**config.mk**
```make
export PLATFORM = ihp-sg13g2
export DESIGN_NAME = multi_digit_sub
export DESIGN_NICKNAME = d
export VERILOG_FILES = /design/src/rtl/multi_digit_sub.sv
export SDC_FILE = /design/constraint.sdc
export NUM_CORES = 1
export LEC_CHECK = 0
export ABC_AREA = 1
export BUFFER_PORTS_ARGS = -buffer_cell sg13g2_buf_2
export CORE_MARGIN = 22
export CORE_UTILIZATION = 56
export DETAILED_ROUTE_END_ITERATION = 16
export PLACE_DENSITY_LB_ADDON = 0.3
export SLEW_MARGIN = 20
export SYNTH_ARGS = -nofsm -noshare
export SYNTH_HDL_FRONTEND = slang
export SYNTH_SLANG_ARGS = --single-unit
```
**constraint.sdc**
```tcl
create_clock -name clk -period 1.9 [get_ports clk]
set_clock_uncertainty 0.15 [all_clocks]
set_input_delay 0.285 -clock clk [delete_from_list [all_inputs] [get_ports clk]]
set_output_delay 0.285 -clock clk [all_outputs]
set_load 0.02 [all_outputs]
```
**src/rtl/multi_digit_sub.sv**
```systemverilog
// Sequential subtractor: diff = a - b - borrow_in over WIDTH bits, DIGIT bits per clock.
// Define SUB_FLAGS_EN to add the registered zero and ovf result flags.
module multi_digit_sub #(
    parameter int unsigned WIDTH = 16,
    parameter int unsigned DIGIT = 4
) (
    input  logic             clk,
    input  logic             rst_n,
    input  logic             start,
    input  logic [WIDTH-1:0] a,
    input  logic [WIDTH-1:0] b,
    input  logic             borrow_in,
    output logic             busy,
    output logic             done,
    output logic [WIDTH-1:0] diff,
    output logic             borrow_out
`ifdef SUB_FLAGS_EN
    ,
    output logic             zero,
    output logic             ovf
`endif
);

    localparam int unsigned N  = WIDTH / DIGIT;
    localparam int unsigned IW = (N > 1) ? $clog2(N) : 1;

    generate
        if (WIDTH < 1 || DIGIT < 1 || (WIDTH % DIGIT) != 0) begin : g_bad_cfg
            $error("multi_digit_sub: WIDTH must be a non-zero multiple of DIGIT");
        end
    endgenerate

    typedef enum logic [1:0] {IDLE, RUN, DONE} state_t;

    state_t           state;
    logic [WIDTH-1:0] a_q, b_q, work, next_work;
    logic             borrow;
    logic [IW-1:0]    idx;
    logic [DIGIT-1:0] a_dig, b_dig;
    logic [DIGIT:0]   sub;
    logic             last;

    // Top bit of the (DIGIT+1)-bit difference is the borrow out of this digit.
    always_comb begin
        a_dig     = a_q[idx*DIGIT +: DIGIT];
        b_dig     = b_q[idx*DIGIT +: DIGIT];
        sub       = {1'b0, a_dig} - {1'b0, b_dig} - {{DIGIT{1'b0}}, borrow};
        next_work = work;
        next_work[idx*DIGIT +: DIGIT] = sub[DIGIT-1:0];
        last      = (idx == IW'(N - 1));
    end

    always_ff @(posedge clk) begin
        if (!rst_n) begin
            state      <= IDLE;
            a_q        <= '0;
            b_q        <= '0;
            work       <= '0;
            borrow     <= 1'b0;
            idx        <= '0;
            busy       <= 1'b0;
            done       <= 1'b0;
            diff       <= '0;
            borrow_out <= 1'b0;
`ifdef SUB_FLAGS_EN
            zero       <= 1'b0;
            ovf        <= 1'b0;
`endif
        end else begin
            case (state)
                IDLE, DONE: begin
                    done <= 1'b0;
                    if (start) begin
                        a_q    <= a;
                        b_q    <= b;
                        borrow <= borrow_in;
                        work   <= '0;
                        idx    <= '0;
                        busy   <= 1'b1;
                        state  <= RUN;
                    end else begin
                        state  <= IDLE;
                    end
                end
                RUN: begin
                    work   <= next_work;
                    borrow <= sub[DIGIT];
                    idx    <= idx + 1'b1;
                    if (last) begin
                        state      <= DONE;
                        busy       <= 1'b0;
                        done       <= 1'b1;
                        diff       <= next_work;
                        borrow_out <= sub[DIGIT];
`ifdef SUB_FLAGS_EN
                        zero       <= (next_work == '0);
                        ovf        <= (a_q[WIDTH-1] != b_q[WIDTH-1]) &&
                                      (next_work[WIDTH-1] != a_q[WIDTH-1]);
`endif
                    end
                end
                default: begin
                    state <= IDLE;
                    busy  <= 1'b0;
                    done  <= 1'b0;
                end
            endcase
        end
    end

endmodule

```
Word level (Yosys, flattened, before mapping)
Index checks and enable logic that the tools add are counted.

word-level totals
  input bits = 36
  register bits = 72

operators by class
  eq/ne operators = 5
  reduce and logical (&&, ||, !) cells = 8
  shifts and indexed selects = 4
  mux-type cells = 13
  add/sub/neg operators = 4

operators by type and width
  cell                       count
  $neg A4 Y34                1
  $shift A4 B34 Y16 const A  1
  $shiftx A4 B34 Y16         1
  $pmux W16 S2               1
  $shiftx A16 B5 Y4          2
  $bwmux W16                 1
  $mux W16                   1
  $reduce_and A2 Y1          5
  $pmux W2 S2                2
  $sub A4 B4 Y5              1
  $sub A5 B1 Y5              1
  $eq A2 B2 Y1 const B       2
  $mux W1                    4
  $mux W2                    2
  $ne A2 B2 Y1 const B       2
  $pmux W1 S2                2
  $add A2 B1 Y2 const B      1
  $eq A2 B1 Y1 const B       1
  $logic_not A2 Y1           1
  $reduce_bool A2 Y1         1
  $reduce_or A2 Y1           1

Depth between registers and ports, before layout
  depth in word-level cells = 6
  gate-level depth with buffers = 16
  gate-level depth less buffers = 15

Least setup slack after synthesis
No wires, ideal clock.

  path kind = reg2reg
  start point = register idx[0]
  end point = register work[7]
  path buffers = 2
  arrival = 1193 ps
  clock period less this slack = 1463 ps
  cell stages (with the launch flop) = 12
  data required time = 1630 ps
  path slack = 437 ps
  cell sequence = dfrbpq_1 > buf_16 > nor2_2 > buf_8 > a22oi_1 > nand2_2 > xor2_1 > xnor2_1 > xnor2_1 > nand2_1 > nand3_1 > nand2_1

on the way
  word-level cells in the longest chain between the ends = 6
  elaborated cells on any way between the ends = 9

ends and longest elaborated chain
  what                                  line    source
  start, declared                       38      logic [IW-1:0] idx;
  start signal, assigned                88      idx <= idx + 1'b1;
  $shiftx A16 B5 Y4 (on tied branches)  45, 46
  $sub A4 B4 Y5                         47      sub = {1'b0, a_dig} - {1'b0, b_dig} - {{DIGIT{1'b0}}, borrow};
  $sub A5 B1 Y5                         47
  $shiftx A4 B34 Y16                    49      next_work[idx*DIGIT +: DIGIT] = sub[DIGIT-1:0];
  $bwmux W16 *                          49
  $pmux W16 S2 *                        70      case (state)
  end signal, assigned                  86      work <= next_work;
  end, declared                         36      logic [WIDTH-1:0] a_q, b_q, work, next_work;

Every way passes the cells marked *; elsewhere a longest branch is shown, timed or not.
A chain may end at the register's enable or synchronous reset.

Worst setup path after layout
  start point = register idx[1]
  end point = register diff[7]

on the way
  word-level cells in the longest chain between the ends = 5
  elaborated cells on any way between the ends = 10

ends and longest elaborated chain
  what                                  line    source
  $shiftx A16 B5 Y4 (on tied branches)  45, 46
  $sub A4 B4 Y5                         47
  $sub A5 B1 Y5                         47
  $shiftx A4 B34 Y16                    49
  $bwmux W16                            49
  end signal, assigned                  93      diff <= next_work;
  end, declared                         15      output logic [WIDTH-1:0] diff,

Several ways; a longest one is shown, not always the timed one.

==> run_results.csv <==
group,metric,value,unit
run,maxCapViolCount,0,
synth,ys_seq_area_share,54.8,%
worst_setup_path,startpoint_type,"flip-flop",
sta,fmax,575,MHz
synth,synth.avg_cell_area,15.6,µm²
finish,antenna_cells,0,
finish,drive_gt1_share,14.8,%
global_route,grt_pass1_vias,2913,
sta,drv_fanout,1,
floorplanning,tap_cells,0,
route,wl_metal4,370,µm
finish,utilization,72.3,%
floorplanning,rows,27,
route,dr.pass1.iters,4,
synth,synth-simple-area-share,15.5,%
power_and_ir_drop,power_density,452,nW/µm²
synth,yosysUniqueCellTypes,25,
power_and_ir_drop,cellLeakagePower,225,nW
synth,yosys_warnings,1,
finish,multi_input_area,2130,µm²
sta,setup_tns,0,ns
status,violations,"fanout limit",
route,antenna_left,0,
global_route,grt_max_degree,17,
sta,grt_setup_unrepaired,"no",
clock_network,cts_tree,"built",
worst_setup_path,arrival,1.80,ns
floorplanning,die_x,148,µm
floorplanning,ios,55,
route,viasPerCell,5.24,
finish,fin_nets,585,
power_and_ir_drop,vdd_drop_max,8.13,mV
placed_design,dp_hpwl,8.91,mm
clock_network,clk_pin_slew,0.03,ns
route,drc,0,
finish,syn_to_final_growth,25.7,%
sta,worstMarginPinSlew,0.235,ns
synth,synth_xor_area_share,1.91,%
floorplanning,core_area,10600,µm²
synth,synth_cells,389,
global_route,track_usage,7.53,%
sta,slew_viol_final,0,
synth,syn_area,6080,µm²
clock_network,ctsHoldBuffers,11,
clock_network,clock_sinks,68,
sta,setup_viol,0,
clock_network,clk_latency,0.33,ns
finish,regArea,3330,µm²
synth,synth_flop_cell,"dfrbpq_1",
global_route,grt_overflow_total,0,
status,status,"finished with violations",
route,wl_per_cell,20.8,µm
power_and_ir_drop,power,0.00345,W
route,wl_metal2,6.45,mm
route,wl,11.6,mm
route,drt-initial-drc-count,164,
clock_network,cts_resized,0,
worst_setup_path,cp.required,1.96,ns
clock_network,htree_levels,4,
clock_network,cts_setup_buffers,0,
worst_setup_path,critPathMaxFanout,7,
worst_setup_path,critPathCaptureType,"flip-flop",
route,wl_metal3,4.78,mm
floorplanning,initial_core_util,57.5,%
synth,synth_comb_area_leader,"compound AO/OA/AOI/OAI gates",
synth,synth_compound_area_share,17.6,%
floorplanning,die_h,148,µm
clock_network,cts_buffers,17,
sta,fin_crit_sh,91.6,%
placed_design,gp_congestion,0.520,
worst_setup_path,critPathKind,"reg2reg",
finish,n_fill_cell,511,
global_route,grt_pass1_wl,18.2,mm
clock_network,clockRootBuffer,"buf_4",
clock_network,cts.path.max_buffers,2,
sta,slew-limit-headroom,90.6,%
synth,synthMuxAreaShare,0,%
placed_design,portBuffers,54,
route,vias,2927,
global_route,antenna_found_initial,0,
worst_hold_path,min_path_type,"in2reg",
sta,hold_viol,0,
floorplanning,dieArea,22000,µm²
synth,yosys_register_bits,68,
sta,period_minus_slack,1.74,ns
==> sequential cells by signal (all words and copies together), names as in the netlist <==
register	cells
a_q	16
b_q	16
diff	16
work	12
idx	2
state	2
borrow	1
borrow_out	1
busy	1
done	1
==> layout make-up <==
type | instances | area share, %
Tie cell | 68 | 6.45
Inverter | 63 | 4.53
Multi-Input combinational cell | 237 | 27.8
Clock buffer | 17 | 5.13
Clock inverter | 12 | 0.854
Timing Repair Buffer | 94 | 11.6
Sequential cell | 68 | 43.6
==> where the power goes <==
part           switching, W  internal, W  total [W]
Combinational      0.000209     0.000128   0.000337
Clock              0.000407     0.000653    0.00106
Sequential        0.0000296      0.00203    0.00206
==> worst max-delay path, stage by stage, from the launching register on <==
cell      delay [ns]
dfrbpq_1        0.25
buf_1           0.14
nand2_2         0.12
inv_2           0.11
a22oi_1         0.09
nand2_2         0.05
xor2_1          0.14
xnor2_1         0.20
xnor2_1         0.15
nand2_1         0.11
nand3_1         0.06
nand2_1         0.05
==> per-layer routing <==
| metal | vias to the layer above | track usage, % | share of wire [%] |
|---|---|---|---|
| Metal5 | - | 0 | 0 |
| Metal4 | 0 | 0.298 | 3.2 |
| Metal3 | 63 | 11.2 | 41 |
| Metal2 | 1280 | 19.7 | 56 |
| Metal1 | 1584 | - | - |
==> through the flow <==
stage | std cells | setup slack, ns | hold slack [ns] | instance area [µm²]
6_report | 559 | 0.160 | 0.0171 | 7650
5_1_grt | 559 | 0.0000890 | 0.000567 | 7650
4_1_cts | 558 | 0.174 | 0.000530 | 7630
3_5_place_dp | 518 | 0.179 | 0.117 | 6990
3_3_place_gp | 518 | 0.264 | 0.102 | 6990
2_1_floorplan | 456 | 0.437 | 0.0972 | 6570
==> logic make-up after synthesis <==
kind of cell	count (synthesis)
AO/OA/AOI/OAI	115
AND/OR/NAND/NOR	114
buffers and inverters	83
flip-flops	68
XOR/XNOR	8
other	1
==> synthesized netlist by cell type (4+ instances only) <==
| master | number | area [µm²] |
|---|---|---|
| nand2_1 | 49 | 356 |
| nor2b_1 | 4 | 36.3 |
| xor2_1 | 6 | 87.1 |
| inv_1 | 61 | 332 |
| dfrbpq_1 | 68 | 3330 |
| nor2_2 | 5 | 54.4 |
| a21oi_1 | 45 | 408 |
| buf_1 | 13 | 94.3 |
| nor2_1 | 13 | 94.3 |
| o21ai_1 | 60 | 544 |
| nand2b_1 | 11 | 99.8 |
| a22oi_1 | 8 | 86.8 |
| nand3_1 | 24 | 218 |
| nand2_2 | 4 | 43.5 |
==> cell usage in the layout, fill, tap and decap left out, drive strengths merged, types with 2 or more instances in the layout <==
| cell type | n |
|---|---|
| buf | 99 |
| inv | 75 |
| dfrbpq | 68 |
| tiehi | 68 |
| o21ai | 60 |
| nand2 | 53 |
| a21oi | 46 |
| nand3 | 24 |
| nor2 | 18 |
| dlygate4sd3 | 12 |
| nand2b | 11 |
| a22oi | 8 |
| xor2 | 6 |
| nor2b | 4 |
| nand4 | 3 |
| xnor2 | 2 |
==> worst paths after layout <==
path / from / end / slack [ns] / cells past startpoint
worst max-delay path: idx[1] / diff[7] / 0.16 / 11
worst min-delay path: b[7] / b_q[7] / 0.02 / 3
worst max register to register: idx[1] / diff[7] / 0.16 / 11
worst min register to register: state[0] / busy / 0.13 / 1
No activity file was read; power rests on OpenSTA's default activity.
